**config.mk**
```make
export PLATFORM = asap7
export DESIGN_NAME = sdram_arbiter
export DESIGN_NICKNAME = d
export VERILOG_FILES = /design/src/rtl/sdram_arbiter.sv
export SDC_FILE = /design/constraint.sdc
export NUM_CORES = 1
export LEC_CHECK = 0
export BUFFER_PORTS_ARGS = -buffer_cell BUFx3_ASAP7_75t_R
export CORE_MARGIN = 1.5
export CORE_UTILIZATION = 56
export CORNER = WC
export CTS_CLUSTER_DIAMETER = 40
export DETAILED_ROUTE_END_ITERATION = 6
export PLACE_DENSITY = 0.93
export REMOVE_ABC_BUFFERS = 1
export SKIP_CTS_REPAIR_TIMING = 1
export SYNTH_ARGS = -nofsm -noshare
export SYNTH_HDL_FRONTEND = slang
export SYNTH_SLANG_ARGS = --single-unit
```
**constraint.sdc**
```tcl
# times in ps, capacitances in fF
create_clock -name clk -period 2510 [get_ports clk]
set_input_delay 125.5 -clock clk [delete_from_list [all_inputs] [get_ports clk]]
set_output_delay 125.5 -clock clk [all_outputs]
set_load 5 [all_outputs]
```
**src/rtl/sdram_arbiter.sv**
```systemverilog
// sdram_arbiter
// Two-client arbiter in front of a single-request SDRAM controller.
// Each client port owns a one-entry request latch; the arbiter forwards one
// latched request at a time to the controller and routes the completion
// (ack + read data) back to the port that was granted.
//
// Ports
//   clk, rst                 : sole clock, asynchronous active-high reset
//   c0_* (MPEG memory shim)  : addr/rd/wr/din in, dout/ack/busy out
//   c1_* (HPS bitstream load): same as c0_*
//   m_addr, m_rd, m_wr, m_din: registered request to the SDRAM controller
//   m_dout, m_ack, m_busy    : controller read data, completion, not-ready
// Parameters
//   ADDR_W : byte-address width
//   DATA_W : data width
//   RR     : 1 = round-robin on ties, 0 = port 0 always wins ties
module sdram_arbiter #(
  parameter int ADDR_W = 25,
  parameter int DATA_W = 16,
  parameter int RR     = 1
) (
  input  logic              clk,
  input  logic              rst,
  input  logic [ADDR_W-1:0] c0_addr,
  input  logic              c0_rd,
  input  logic              c0_wr,
  input  logic [DATA_W-1:0] c0_din,
  output logic [DATA_W-1:0] c0_dout,
  output logic              c0_ack,
  output logic              c0_busy,
  input  logic [ADDR_W-1:0] c1_addr,
  input  logic              c1_rd,
  input  logic              c1_wr,
  input  logic [DATA_W-1:0] c1_din,
  output logic [DATA_W-1:0] c1_dout,
  output logic              c1_ack,
  output logic              c1_busy,
  output logic [ADDR_W-1:0] m_addr,
  output logic              m_rd,
  output logic              m_wr,
  output logic [DATA_W-1:0] m_din,
  input  logic [DATA_W-1:0] m_dout,
  input  logic              m_ack,
  input  logic              m_busy
);

  typedef enum logic {IDLE = 1'b0, WAIT = 1'b1} state_t;

  state_t                 state_q;
  // vld_q[n] covers both "pending" and "in flight": the latch is occupied
  // from capture until the controller acks it, which is exactly cN_busy.
  logic [1:0]             vld_q;
  logic [1:0]             wr_q;
  logic [1:0][ADDR_W-1:0] addr_q;
  logic [1:0][DATA_W-1:0] din_q;
  logic [1:0][DATA_W-1:0] dout_q;
  logic [1:0]             ack_q;
  logic                   grant_q;
  logic                   last_q;
  logic [ADDR_W-1:0]      m_addr_q;
  logic [DATA_W-1:0]      m_din_q;
  logic                   m_rd_q;
  logic                   m_wr_q;

  logic [1:0]             stb_s;
  logic [1:0]             stb_wr_s;
  logic [1:0][ADDR_W-1:0] in_addr_s;
  logic [1:0][DATA_W-1:0] in_din_s;
  logic                   sel_s;

  // A strobe with both rd and wr set is taken as a write.
  assign stb_s     = {c1_rd | c1_wr, c0_rd | c0_wr};
  assign stb_wr_s  = {c1_wr, c0_wr};
  assign in_addr_s = {c1_addr, c0_addr};
  assign in_din_s  = {c1_din, c0_din};

  // Port selection; only meaningful in IDLE, where every valid latch is pending.
  always_comb begin
    sel_s = 1'b0;
    if (vld_q == 2'b11) begin
      if (RR != 0) begin
        sel_s = ~last_q;
      end else begin
        sel_s = 1'b0;
      end
    end else if (vld_q[1]) begin
      sel_s = 1'b1;
    end else begin
      sel_s = 1'b0;
    end
  end

  // Request latches, arbitration FSM and all registered outputs.
  always_ff @(posedge clk or posedge rst) begin
    if (rst) begin
      state_q  <= IDLE;
      vld_q    <= 2'b00;
      wr_q     <= 2'b00;
      addr_q   <= '0;
      din_q    <= '0;
      dout_q   <= '0;
      ack_q    <= 2'b00;
      grant_q  <= 1'b0;
      last_q   <= 1'b1;
      m_addr_q <= '0;
      m_din_q  <= '0;
      m_rd_q   <= 1'b0;
      m_wr_q   <= 1'b0;
    end else begin
      m_rd_q <= 1'b0;
      m_wr_q <= 1'b0;
      ack_q  <= 2'b00;
      // An occupied latch ignores new strobes entirely.
      for (int n = 0; n < 2; n++) begin
        if (stb_s[n] && !vld_q[n]) begin
          vld_q[n]  <= 1'b1;
          wr_q[n]   <= stb_wr_s[n];
          addr_q[n] <= in_addr_s[n];
          din_q[n]  <= in_din_s[n];
        end
      end
      case (state_q)
        IDLE: begin
          if ((vld_q != 2'b00) && !m_busy) begin
            grant_q  <= sel_s;
            m_addr_q <= addr_q[sel_s];
            m_din_q  <= din_q[sel_s];
            m_rd_q   <= ~wr_q[sel_s];
            m_wr_q   <= wr_q[sel_s];
            state_q  <= WAIT;
          end
        end
        WAIT: begin
          // Write acks also carry m_dout back; the client ignores it.
          if (m_ack) begin
            dout_q[grant_q] <= m_dout;
            ack_q[grant_q]  <= 1'b1;
            vld_q[grant_q]  <= 1'b0;
            last_q          <= grant_q;
            state_q         <= IDLE;
          end
        end
        default: state_q <= IDLE;
      endcase
    end
  end

  assign c0_dout = dout_q[0];
  assign c1_dout = dout_q[1];
  assign c0_ack  = ack_q[0];
  assign c1_ack  = ack_q[1];
  assign c0_busy = vld_q[0];
  assign c1_busy = vld_q[1];
  assign m_addr  = m_addr_q;
  assign m_din   = m_din_q;
  assign m_rd    = m_rd_q;
  assign m_wr    = m_wr_q;

endmodule

```
After elaboration in Yosys (flattened, before gate mapping)
Index checks and enable logic that the tools add are counted.
Cells by class
  $lt $le $gt $ge: 3
  reduce and logical (&&, ||, !) cells: 10
  bitwise operators: 7
  div/mod/pow operators: 0
  add/subtract/negate cells: 0
  shifts and indexed selects: 0
  $mul: 0
  equality and inequality tests: 1
  mux-type cells: 26
Operator list (number)
  $mux W25: 2
  $mux W16: 3
  $bwmux W32: 1
  $demux W16 S1: 1
  $mux W1: 13
  $mux W2: 4
  $logic_and A1 B1 Y1: 4
  $lt A1 B2 Y1 const B: 2
  $reduce_and A2 Y1: 2
  $logic_not A1 Y1: 3
  $not A1 Y1: 3
  $and A2 B2 Y2: 1
  $eq A2 B2 Y1 const B: 1
  $not A2 Y2: 1
  $or A1 B1 Y1: 2
  $pmux W1 S2: 1
  $reduce_bool A2 Y1: 1
  $demux W1 S1: 1
  $ge A1 B1 Y1 const B: 1
Word-level totals
  bits of input ports: 106
  bits in writable memories: 0
  memories: 0
  register bits after elaboration: 166
  memory bits (read-only): 0
  logic and storage cells: 64
  bits in latches: 0

Longest topological paths before layout
Gate-level depths: netlist of run 1.
  depth in word-level cells: 8
  gate-level depth with buffers: 6
  depth with buffers taken out: 3

Worst setup path before layout of run 1
OpenSTA, ideal clock, no wires.
  kind: register to register
  start: reg vld_q[0]
  end: reg m_addr_q[0] (netlist: m_addr[0])
  required time: 2475.6 ps
  data arrival time: 311.4 ps
  path slack: 2164.2 ps
  setup time: 34.4 ps
  clock period less this slack: 345.8 ps
  stages on the path, launching flop included: 6
  buffers on the path: 2
  cells stage by stage: DFFASRHQNx1 -> INVx4 -> OA211x2 -> BUFx12f -> BUFx12f -> AO31x2
Between the ends
  longest elaborated chain between the ends: 4
  elaborated cells between the ends (all ways): 7
  classes of those cells: eq/ne: 1; mux: 3; reduce/logical: 3
Ends and longest elaborated chain
  start, declared: line 52  | logic [1:0] vld_q;
  start signal, assigned: line 97  | vld_q <= 2'b00;
  start signal, assigned by index: line 116  | vld_q[n] <= 1'b1;
  start signal, assigned by index: line 138  | vld_q[grant_q] <= 1'b0;
  $eq A2 B2 Y1: line 80  | if (vld_q == 2'b11) begin
  $mux W1: line 80
  $mux W25 (implied by the code) (2 in a row): line 126  | m_addr_q <= addr_q[sel_s];
  end signal, assigned: line 126
  end, declared: line 60  | logic [ADDR_W-1:0] m_addr_q;
Parallel ways exist; a longest one is shown, timed or not. The select of a mux whose other input is x is not followed.
A chain may end at the register's enable or synchronous reset.

Final worst setup path of run 1
  start: reg state_q
  end: reg m_addr_q[20] (netlist: m_addr[20])
Between the ends
  longest elaborated chain between the ends: 2
Ends and longest elaborated chain
  start, declared: line 49  | state_t state_q;
  start signal, assigned: line 96  | state_q <= IDLE;
  start signal, assigned: line 130  | state_q <= WAIT;
  start signal, assigned: line 140  | state_q <= IDLE;
  $not A1 Y1 (no line)
  $reduce_and A2 Y1 (no line)
Every way passes these cells.

==> impl_metrics.prom, run 1 <==
# TYPE chip_impl_metric gauge
chip_impl_metric{name="grt_pass1_wl",unit="mm"} 4.04
chip_impl_metric{name="worst_skew_pair.late_latency",unit="ps"} 129
chip_impl_metric{name="seq_power_share",unit=""} 0.368
chip_impl_info{name="timing.critical_path.from_type",value="flop"} 1
chip_impl_metric{name="worst_ir_drop_on_vdd",unit="mV"} 0.779
chip_impl_metric{name="tightestPinTransition",unit="ps"} 265
chip_impl_metric{name="ys.warnings.count",unit=""} 1
chip_impl_metric{name="postSynthRegisterBits",unit=""} 166
chip_impl_info{name="cts_tree",value="done"} 1
chip_impl_metric{name="dieArea",unit="sq um"} 328
chip_impl_metric{name="antenna_left",unit=""} 0
chip_impl_metric{name="clk_transition_reported_paths",unit="ps"} 29
chip_impl_metric{name="tmin_final",unit="ps"} 604
chip_impl_metric{name="async_reset_ff_frac",unit=""} 1.00
chip_impl_metric{name="synthDistinctLibCells",unit=""} 25
chip_impl_metric{name="cts_made_buffers",unit=""} 17
chip_impl_metric{name="placement_rows",unit=""} 55
chip_impl_info{name="grt_setup_unrepaired",value="false"} 1
chip_impl_metric{name="die_h",unit="um"} 18.1
chip_impl_metric{name="viasPerCell",unit=""} 6.86
chip_impl_metric{name="fmax",unit="GHz"} 1.65
chip_impl_metric{name="drtIter0Drc",unit=""} 165
chip_impl_metric{name="fp.coreArea",unit="sq um"} 224
chip_impl_metric{name="worst-endpoint-arrival",unit="ps"} 698
chip_impl_metric{name="slew-limit-headroom",unit=""} 0.171
chip_impl_metric{name="final_hold_viol_count",unit=""} 0
chip_impl_info{name="layout_common_cells",value="BUFx3 (187), DFFASRHQNx1 (166), TIEHIx1 (166), INVx1 (121), OA21x2 (119)"} 1
chip_impl_metric{name="gp_congestion",unit=""} 0.563
chip_impl_metric{name="slew_violations",unit=""} 0
chip_impl_metric{name="clock_sinks",unit=""} 166
chip_impl_metric{name="buffer_ports.inserted",unit=""} 184
chip_impl_metric{name="critPathRequiredTime",unit="ps"} 2604
chip_impl_metric{name="post-route-drc-count",unit=""} 0
chip_impl_metric{name="groute.layer.m3.usage",unit=""} 0.191
chip_impl_metric{name="cts-htree-levels",unit=""} 4
chip_impl_metric{name="vias",unit=""} 8284
chip_impl_metric{name="grt_pass1_vias",unit=""} 7670
chip_impl_info{name="gr-max-usage-layer",value="M2"} 1
chip_impl_metric{name="die_w",unit="um"} 18.1
chip_impl_metric{name="cellInternalPower",unit="mW"} 0.213
chip_impl_info{name="critPathCaptureType",value="flop"} 1
chip_impl_metric{name="timing.final.setup_violations",unit=""} 0
chip_impl_metric{name="grt_overflow",unit=""} 0
chip_impl_metric{name="number_of_buffers_between_clock_root_and_the_deepest_sink",unit=""} 2
chip_impl_metric{name="gr-usage-m2",unit=""} 0.213
chip_impl_metric{name="ios",unit=""} 185
chip_impl_metric{name="finalClockSkew",unit="ps"} 11.0
chip_impl_info{name="cts-root-buf",value="BUFx4"} 1
chip_impl_metric{name="cap_violations",unit=""} 0
chip_impl_metric{name="period_share",unit=""} 0.241
chip_impl_metric{name="grt.m4_usage",unit=""} 0.0323
chip_impl_metric{name="syn_area",unit="sq um"} 128
chip_impl_metric{name="total_leakage_power",unit="nW"} 1330
chip_impl_info{name="yosys_most_used_dff",value="DFFASRHQNx1"} 1
chip_impl_metric{name="netsw",unit="mW"} 0.134
chip_impl_metric{name="power_frac_clock",unit=""} 0.155
chip_impl_metric{name="syn_inst",unit=""} 776
chip_impl_metric{name="post-place-cells",unit=""} 1176
chip_impl_metric{name="post_route_setup_tns",unit="ps"} 0
chip_impl_metric{name="synth_sequential_area_ratio",unit=""} 0.492
chip_impl_info{name="status",value="finished clean"} 1
chip_impl_metric{name="fin_nets",unit=""} 1191
chip_impl_metric{name="swShare",unit=""} 0.384
chip_impl_info{name="min_path_type",value="in2reg"} 1
chip_impl_metric{name="initial_utilization",unit=""} 0.572
chip_impl_metric{name="wl",unit="mm"} 2.60
chip_impl_metric{name="final_cell_count_no_fill",unit=""} 1208
chip_impl_metric{name="worst-path-max-fanout",unit=""} 37
chip_impl_info{name="category_of_the_most_critical_setup_path",value="reg2reg"} 1
chip_impl_metric{name="drt_pass1_iterations",unit=""} 4
chip_impl_metric{name="power.combinational.fraction",unit=""} 0.476
chip_impl_metric{name="place.detailed.hpwl",unit="mm"} 1.83
chip_impl_metric{name="grt_max_degree",unit=""} 88
chip_impl_metric{name="wl_per_cell",unit="um"} 2.15
chip_impl_metric{name="postSynthAreaPerCell",unit="sq um"} 0.165
chip_impl_metric{name="power_density",unit="nW/um^2"} 2260
chip_impl_metric{name="flow.area_growth_from_synthesis",unit="%"} 20.6
chip_impl_metric{name="drive_gt1_frac",unit=""} 0.398
chip_impl_metric{name="groute.usage.overall",unit=""} 0.0960
chip_impl_metric{name="diodes",unit=""} 0
chip_impl_info{name="final_common_cell",value="BUFx3"} 1
[sequential cells by signal, summed over array words and instances, names as in the netlist, 2 cells and up]
signal	cells
addr_q	50
din_q	32
m_addr	25
c0_dout	16
c1_dout	16
m_din	16
ack_q	2
vld_q	2
wr_q	2
[cell type report]
type	instances	area, sq um
Fill cell	1010	69.5
Sequential cell	166	62.9
Multi-Input combinational cell	415	51.5
Timing Repair Buffer	194	17.0
Tie cell	166	7.26
Inverter	125	5.67
Clock buffer	17	3.37
Clock inverter	15	3.28
Tap cell	110	3.21
[metal layers]
| metal | wire [um] | part of all wire |
|---|---|---|
| M7 | 0 | 0 |
| M6 | 0 | 0 |
| M5 | 156 | 0.060 |
| M4 | 304 | 0.12 |
| M3 | 1280 | 0.49 |
| M2 | 862 | 0.33 |
[power groups by stage]
| stage | Combinational (mW) | Clock (mW) | Sequential, mW |
|---|---|---|---|
| floorplan | 0.128 | 0 | 0.131 |
| global placement | 0.163 | 0 | 0.129 |
| detailed placement | 0.166 | 0 | 0.130 |
| CTS | 0.167 | 0.0545 | 0.129 |
| global route | 0.173 | 0.0564 | 0.130 |
| finish | 0.166 | 0.0542 | 0.128 |
[logic make-up after synthesis]
group | after synthesis | share of synthesized area
flops | 166 | 0.492
other cells | 1 | 0.000342
compound gates | 250 | 0.285
buf+inv | 194 | 0.105
simple gates | 165 | 0.118
[final timing paths]
path,cells after the start,to,from,slack (ps)
worst max-delay path,4,m_addr[20],state_q,1906
worst min-delay path,2,din_q[30],c1_din[14],26
worst max register to register,4,m_addr[20],state_q,1906
worst min register to register,2,addr_q[41],addr_q[41],103
max in group asynchronous,3,last_q,rst,2180
min in group asynchronous,2,din_q[11],rst,53
[synthesized netlist by cell type, types with 2 or more instances]
cell type	count	area, sq um
AND3x1	2	0.175
AO31x2	41	9.56
BUFx12f	9	2.36
BUFx2	32	2.33
BUFx3	13	1.14
BUFx4f	6	0.700
BUFx6f	9	1.31
DFFASRHQNx1	166	62.9
INVx1	122	5.34
INVx4	2	0.175
NAND2x1	84	7.35
OA211x2	2	0.233
OA21x2	119	12.1
OA31x2	41	8.97
OA33x2	2	0.292
OAI21x1	44	5.13
OR3x1	42	3.67
OR4x1	33	3.37
[metrics by stage]
stage	worst slack (ps)	cell area (sq um)	utilization	hold slack [ps]	power, mW
2_1_floorplan	1167	127	-	98.5	0.259
3_3_place_gp	1909	148	0.660	102	0.292
3_5_place_dp	1907	148	0.660	103	0.296
4_1_cts	1902	154	0.690	24.8	0.349
5_1_grt	1881	154	0.690	18.8	0.359
6_report	1906	154	0.690	25.8	0.349
[critical path: stages (launching register included)]
cell and delay, ps:
DFFASRHQNx1 83, BUFx2 114, OA211x2 127, BUFx2 162, AO31x2 70
Power figures use the tool's default switching activity.
==> run 2: changes to the inputs <==
Clock period 2510 ps to 580 ps, I/O delays scaled along.
==> run 2 against run 1 <==
  * The run now ends with negative hold slack unresolved
  * Combinational power increased to 5.0 times the previous value
  * Register-to-register slack lost 1800 ps
  * Sequential power grew to 4.3 times the previous value
  * Via count is 20% higher
  * Utilization rose by 8.5 points
  * Clock skew down 0.99 ps
  * Cell area is 12% higher
  * Count of clock-buffer cells in the layout is the same
  * Setup slack worse by 1800 ps
  * Largest power group unchanged
==> impl_metrics.prom, run 2 (synthesis gave the netlist of run 1 again) <==
# TYPE chip_impl_metric gauge
chip_impl_metric{name="flow.area_growth_from_synthesis",unit="%"} 35.4
chip_impl_metric{name="final_core_util",unit=""} 0.775
chip_impl_info{name="cts_tree",value="done"} 1
chip_impl_metric{name="viasPerCell",unit=""} 6.79
chip_impl_metric{name="drive_gt1_frac",unit=""} 0.511
chip_impl_metric{name="worst_skew_pair.late_latency",unit="ps"} 127
chip_impl_metric{name="p_total",unit="mW"} 1.62
chip_impl_metric{name="fp.coreArea",unit="sq um"} 224
chip_impl_info{name="cts-root-buf",value="BUFx4"} 1
chip_impl_metric{name="ios",unit=""} 185
chip_impl_info{name="critPathCaptureType",value="flop"} 1
chip_impl_info{name="crit_path_cell_trace",value="BUFx2 -> OA211x2 -> BUFx5 -> AO31x2"} 1
chip_impl_metric{name="netsw",unit="mW"} 0.625
chip_impl_info{name="worst_path_max_delay_cell",value="BUFx2"} 1
chip_impl_metric{name="drt_pass1_iterations",unit=""} 4
chip_impl_metric{name="number_of_flip_flops_in_the_largest_register",unit=""} 50
chip_impl_info{name="category_of_the_most_critical_setup_path",value="reg2reg"} 1
chip_impl_metric{name="final.fill_count",unit=""} 858
chip_impl_metric{name="worst-path-max-fanout",unit=""} 36
chip_impl_metric{name="number_of_buffers_between_clock_root_and_the_deepest_sink",unit=""} 2
chip_impl_metric{name="fin_hold_ws",unit="ps"} -60.7
chip_impl_metric{name="reg2reg_setup_slack",unit="ps"} 111
chip_impl_metric{name="cellInternalPower",unit="mW"} 0.993
chip_impl_info{name="grt_setup_unrepaired",value="false"} 1
chip_impl_metric{name="initial_utilization",unit=""} 0.572
chip_impl_metric{name="period_share",unit=""} 0.808
chip_impl_metric{name="die_h",unit="um"} 18.1
chip_impl_info{name="violated_checks",value="negative hold slack"} 1
chip_impl_metric{name="tightestPinTransition",unit="ps"} 232
chip_impl_metric{name="total_leakage_power",unit="nW"} 1580
chip_impl_metric{name="worstRegToRegCells",unit=""} 4
chip_impl_metric{name="groute.usage.overall",unit=""} 0.0961
chip_impl_metric{name="cp_slowest_stage_delay",unit="ps"} 117
chip_impl_metric{name="cap_violations",unit=""} 0
chip_impl_metric{name="power_frac_clock",unit=""} 0.148
chip_impl_metric{name="drtIter0Drc",unit=""} 244
chip_impl_metric{name="worst_ir_drop_on_vdd",unit="mV"} 3.56
chip_impl_metric{name="die_w",unit="um"} 18.1
chip_impl_metric{name="power.combinational.fraction",unit=""} 0.509
chip_impl_info{name="capture_point_of_the_worst_reg_to_reg_path",value="m_din[4]"} 1
chip_impl_metric{name="antenna_left",unit=""} 0
chip_impl_metric{name="placement_rows",unit=""} 55
chip_impl_metric{name="place.detailed.hpwl",unit="mm"} 1.86
chip_impl_metric{name="final_cell_count_no_fill",unit=""} 1463
chip_impl_metric{name="critPathRequiredTime",unit="ps"} 673
chip_impl_metric{name="buffer_ports.inserted",unit=""} 184
chip_impl_metric{name="post-place-cells",unit=""} 1185
chip_impl_metric{name="hold-path-cell-count",unit=""} 2
chip_impl_metric{name="fmax",unit="GHz"} 2.13
chip_impl_metric{name="diodes",unit=""} 0
chip_impl_metric{name="cts-htree-levels",unit=""} 4
chip_impl_metric{name="gp_congestion",unit=""} 0.551
chip_impl_info{name="status",value="finished with violations"} 1
chip_impl_metric{name="wl_per_cell",unit="um"} 2.21
chip_impl_info{name="timing.rr.start",value="state_q"} 1
chip_impl_info{name="gr-max-usage-layer",value="M2"} 1
chip_impl_info{name="hold_path_end",value="wr_q[1]"} 1
chip_impl_info{name="worst_min_path_start",value="c1_wr"} 1
chip_impl_metric{name="seq_power_share",unit=""} 0.343
chip_impl_metric{name="groute.layer.m3.usage",unit=""} 0.194
chip_impl_metric{name="slew_violations",unit=""} 0
chip_impl_metric{name="dieArea",unit="sq um"} 328
chip_impl_metric{name="gr-usage-m2",unit=""} 0.211
chip_impl_metric{name="fin_nets",unit=""} 1446
chip_impl_metric{name="slew-limit-headroom",unit=""} 0.274
chip_impl_metric{name="worst-endpoint-arrival",unit="ps"} 562
chip_impl_info{name="timing.critical_path.from_type",value="flop"} 1
chip_impl_info{name="min_path_type",value="in2reg"} 1
chip_impl_metric{name="grt.m4_usage",unit=""} 0.0313
chip_impl_metric{name="power_density",unit="nW/um^2"} 9350
chip_impl_metric{name="timing.final.setup_violations",unit=""} 0
chip_impl_metric{name="grt_max_degree",unit=""} 59
chip_impl_metric{name="post-route-drc-count",unit=""} 0
chip_impl_metric{name="post_route_setup_tns",unit="ps"} 0
chip_impl_metric{name="grt_pass1_wl",unit="mm"} 4.04
chip_impl_info{name="regMostFlops",value="addr_q"} 1
chip_impl_metric{name="clk_transition_reported_paths",unit="ps"} 29
chip_impl_metric{name="finalClockSkew",unit="ps"} 9.98
chip_impl_metric{name="clock_sinks",unit=""} 166
chip_impl_info{name="layout_common_cells",value="BUFx2 (256), BUFx3 (185), DFFASRHQNx1 (166), TIEHIx1 (166), INVx1 (121)"} 1
chip_impl_metric{name="final_hold_viol_count",unit=""} 93
chip_impl_info{name="final_common_cell",value="BUFx2"} 1
chip_impl_metric{name="swShare",unit=""} 0.386
chip_impl_metric{name="grt_overflow",unit=""} 0
chip_impl_metric{name="grt_pass1_vias",unit=""} 7707
chip_impl_metric{name="cts_made_buffers",unit=""} 17
chip_impl_metric{name="tmin_final",unit="ps"} 469
chip_impl_metric{name="vias",unit=""} 9936
chip_impl_metric{name="wl",unit="mm"} 3.24
==> run 2: changes by cell type in the layout (fill, tap and decap cells not counted) <==
cell,before,now
BUFx2,4,256
BUFx5,2,6
CKINVDCx6p67,4,1
CKINVDCx8,1,4
INVx4,6,3
BUFx3,187,185
INVx5,1,3
BUFx6f,1,2
CKINVDCx5p33,1,2
INVx11,0,1
INVx8,2,1
==> run 2: worst max-delay path, delay by kind of cell (launching register included) <==
| kind | cells | cell delay [ps] |
|---|---|---|
| AOI/OAI and AO/OA | 2 | 120 |
| DFF | 1 | 113 |
| buffers and inverters | 2 | 183 |
==> run 2: worst max path at each step <==
stage                  to  cells after the start  startpoint
3_3_place_gp      grant_q                      4     state_q
3_5_place_dp      grant_q                      4     state_q
2_1_floorplan  addr_q[25]                      3    vld_q[1]
4_1_cts         m_addr[3]                      4     state_q
6_report         m_din[4]                      4     state_q
5_1_grt         m_din[13]                      4     state_q
==> run 2: cell type report <==
type,instances,area [sq um],share of cell area
repair buffers,449,35.8,0.207
multi-input cells,415,51.5,0.297
clock inverters,15,3.50,0.0202
flip-flops and latches,166,62.9,0.363
clock buffers,17,3.37,0.0194
well taps,110,3.21,0.0185
tie cells,166,7.26,0.0419
inverters,125,5.67,0.0327
==> run 2: metal layers <==
metal  wire, um  vias up  share of wire
M5          172        0          0.053
M1            -     3557              -
M6            0        0              0
M2          929     5338           0.29
M4          372      152           0.11
M3         1760      889           0.54
M7            0        -              0
==> run 2: power groups by stage <==
stage                     combinational (mW)  clock [mW]  sequential [mW]
final                                  0.824       0.239            0.556
after detailed placement               0.720           0            0.557
after CTS                              0.723       0.239            0.552
after global placement                 0.710           0            0.555
after floorplan                        0.552           0            0.564
after global routing                   0.855       0.248            0.562
==> run 2: metrics by stage <==
stage,cell area (sq um),setup slack [ps],hold WS (ps)
after floorplan,127,-763,42.5
after global placement,148,130,67.1
after detailed placement,148,126,67.3
after CTS,155,119,-71.1
after global routing,173,105,-68.3
final,173,111,-60.7
==> run 3: changes to the inputs <==
Settings changed: CORE_UTILIZATION 56 to 51, PLACE_DENSITY 0.93 to 0.9.
Clock period 580 ps to 410 ps, I/O delays scaled along.
==> run 3 against run 2 <==
  * The run still ends with negative hold slack unresolved
  * Final cell count is 1.6% higher
  * Worst hold slack worse by 12 ps
  * Cell area is 0.94% higher
  * Combinational power is 42% higher
  * Count of clock-buffer cells in the layout stayed put
  * Sequential share of layout area is 0.34 points lower
  * Sequential cell count stayed put
  * Non-clock buffer count is 17 higher
  * Clock power is 41% higher
  * Register-to-register slack worse by 91 ps
  * Utilization is 6.9 points lower
  * Die area is 8.2% higher
==> impl_metrics.prom, run 3 (synthesis gave the netlist of run 1 again) <==
# TYPE chip_impl_metric gauge
chip_impl_metric{name="groute.layer.m3.usage",unit=""} 0.177
chip_impl_metric{name="period_share",unit=""} 0.951
chip_impl_info{name="min_path_type",value="in2async"} 1
chip_impl_metric{name="gr-usage-m2",unit=""} 0.197
chip_impl_metric{name="tightestPinTransition",unit="ps"} 189
chip_impl_metric{name="wl_per_cell",unit="um"} 2.13
chip_impl_metric{name="initial_utilization",unit=""} 0.516
chip_impl_metric{name="tmin_final",unit="ps"} 390
chip_impl_metric{name="fin_hold_ws",unit="ps"} -73.0
chip_impl_metric{name="crit_buf_inv",unit=""} 2
chip_impl_info{name="cts-root-buf",value="BUFx4"} 1
chip_impl_metric{name="post_route_setup_tns",unit="ps"} 0
chip_impl_metric{name="fin_nets",unit=""} 1463
chip_impl_info{name="worst_path_max_delay_cell",value="DFFASRHQNx1"} 1
chip_impl_metric{name="buffer_ports.inserted",unit=""} 184
chip_impl_metric{name="layout.area.seq",unit="sq um"} 62.9
chip_impl_metric{name="groute.usage.overall",unit=""} 0.0904
chip_impl_metric{name="clock_sinks",unit=""} 166
chip_impl_metric{name="drtIter0Drc",unit=""} 182
chip_impl_metric{name="grt_max_degree",unit=""} 57
chip_impl_metric{name="slew_violations",unit=""} 0
chip_impl_metric{name="worst-path-max-fanout",unit=""} 26
chip_impl_metric{name="vias",unit=""} 9778
chip_impl_metric{name="fp.coreArea",unit="sq um"} 248
chip_impl_metric{name="place.detailed.hpwl",unit="mm"} 1.94
chip_impl_info{name="gr-max-usage-layer",value="M2"} 1
chip_impl_metric{name="cts-htree-levels",unit=""} 4
chip_impl_metric{name="fmax",unit="GHz"} 2.57
chip_impl_metric{name="multi_input_area",unit="sq um"} 51.5
chip_impl_info{name="cts_tree",value="done"} 1
chip_impl_metric{name="dpl_worst_slack",unit="ps"} 34.8
chip_impl_metric{name="grt_pass1_vias",unit=""} 7959
chip_impl_metric{name="drt_pass1_iterations",unit=""} 4
chip_impl_metric{name="power_density",unit="nW/um^2"} 13100
chip_impl_metric{name="number_of_flip_flops_in_the_largest_register",unit=""} 50
chip_impl_info{name="violated_checks",value="negative hold slack"} 1
chip_impl_metric{name="grt_pass1_wl",unit="mm"} 4.20
chip_impl_metric{name="diodes",unit=""} 0
chip_impl_metric{name="critPathRequiredTime",unit="ps"} 503
chip_impl_info{name="category_of_the_most_critical_setup_path",value="reg2reg"} 1
chip_impl_metric{name="number_of_buffers_between_clock_root_and_the_deepest_sink",unit=""} 2
chip_impl_metric{name="ios",unit=""} 185
chip_impl_metric{name="worst-endpoint-arrival",unit="ps"} 483
chip_impl_info{name="crit_end",value="din_q[22]"} 1
chip_impl_info{name="layout_common_cells",value="BUFx2 (261), BUFx3 (189), DFFASRHQNx1 (166), TIEHIx1 (166), INVx1 (121)"} 1
chip_impl_metric{name="total_leakage_power",unit="nW"} 1620
chip_impl_metric{name="reg2reg_setup_slack",unit="ps"} 20
chip_impl_metric{name="cts_made_buffers",unit=""} 17
chip_impl_metric{name="worst_skew_pair.late_latency",unit="ps"} 128
chip_impl_info{name="crit_path_cell_trace",value="OAI21x1 -> BUFx3 -> NAND2x1 -> OA21x2 -> BUFx2"} 1
chip_impl_info{name="timing.critical_path.from_type",value="flop"} 1
chip_impl_info{name="grt_setup_unrepaired",value="false"} 1
chip_impl_metric{name="grt.m4_usage",unit=""} 0.0319
chip_impl_metric{name="finalClockSkew",unit="ps"} 10.8
chip_impl_info{name="timing.rr.start",value="vld_q[1]"} 1
chip_impl_metric{name="worst_setup_margin",unit="ps"} 20.3
chip_impl_metric{name="die_h",unit="um"} 18.8
chip_impl_metric{name="clk_transition_reported_paths",unit="ps"} 30
chip_impl_metric{name="final_hold_viol_count",unit=""} 80
chip_impl_metric{name="gp_congestion",unit=""} 0.543
chip_impl_metric{name="final.fill_count",unit=""} 1015
chip_impl_metric{name="post-route-drc-count",unit=""} 0
chip_impl_metric{name="antenna_left",unit=""} 0
chip_impl_metric{name="cp_slowest_stage_delay",unit="ps"} 128
chip_impl_metric{name="slew-limit-headroom",unit=""} 0.409
chip_impl_info{name="critPathCaptureType",value="flop"} 1
chip_impl_metric{name="drive_gt1_frac",unit=""} 0.518
chip_impl_metric{name="flow.area_growth_from_synthesis",unit="%"} 36.7
chip_impl_metric{name="die_w",unit="um"} 18.8
chip_impl_metric{name="viasPerCell",unit=""} 6.58
chip_impl_info{name="status",value="finished with violations"} 1
chip_impl_metric{name="grt_overflow",unit=""} 0
chip_impl_metric{name="final_core_util",unit=""} 0.706
chip_impl_metric{name="placement_rows",unit=""} 58
chip_impl_info{name="regMostFlops",value="addr_q"} 1
chip_impl_metric{name="worstSetupPathDepth",unit=""} 5
chip_impl_info{name="capture_point_of_the_worst_reg_to_reg_path",value="din_q[22]"} 1
chip_impl_metric{name="wl",unit="mm"} 3.16
chip_impl_info{name="crit_path_from",value="vld_q[1]"} 1
chip_impl_metric{name="worstRegToRegCells",unit=""} 5
chip_impl_metric{name="dieArea",unit="sq um"} 355
chip_impl_metric{name="timing.final.setup_violations",unit=""} 0
chip_impl_metric{name="cap_violations",unit=""} 0
chip_impl_info{name="final_common_cell",value="BUFx2"} 1
chip_impl_info{name="top_cell_family_by_delay_on_the_critical_path",value="flip-flops"} 1
chip_impl_metric{name="worst_ir_drop_on_vdd",unit="mV"} 7.34
[run 3: cell types whose count changed in the layout (fill, tap and decap cells not counted), sizes merged]
cell,change
BUF,+17
INV,+2
CKINVDC,-2
[run 3: layout make-up]
cell class              instances  share of cell area
tie cells                     166              0.0415
inverters                     125              0.0324
well taps                     116              0.0193
repair buffers                466               0.215
flip-flops and latches        166               0.360
clock inverters                15              0.0178
clock buffers                  17              0.0193
multi-input cells             415               0.295
[run 3: per-layer routing]
| metal | share of wire | wire [um] |
|---|---|---|
| M2 | 0.31 | 967 |
| M3 | 0.54 | 1710 |
| M4 | 0.10 | 327 |
| M5 | 0.048 | 153 |
| M6 | 0 | 0 |
| M7 | 0 | 0 |
[run 3: worst min-delay path by stage]
stage | depth (start not counted) | to
5_1_grt | 2 | wr_q[0]
3_3_place_gp | 2 | addr_q[41]
2_1_floorplan | 2 | grant_q
6_report | 2 | grant_q
4_1_cts | 2 | addr_q[40]
3_5_place_dp | 2 | addr_q[40]
[run 3: stage by stage]
| step | cell area, sq um | std cells | total power [mW] |
|---|---|---|---|
| 2_1_floorplan | 127 | 872 | 1.58 |
| 3_3_place_gp | 150 | 1205 | 1.80 |
| 3_5_place_dp | 150 | 1205 | 1.82 |
| 4_1_cts | 157 | 1237 | 2.15 |
| 5_1_grt | 175 | 1486 | 2.36 |
| 6_report | 175 | 1486 | 2.29 |
[run 3: report_power, final]
group	leakage, nW	internal (mW)	switching, mW	total [mW]
Clock	104	0.159	0.177	0.336
Sequential	434	0.667	0.115	0.782
Combinational	1090	0.585	0.586	1.17
Total	1620	1.41	0.878	2.29
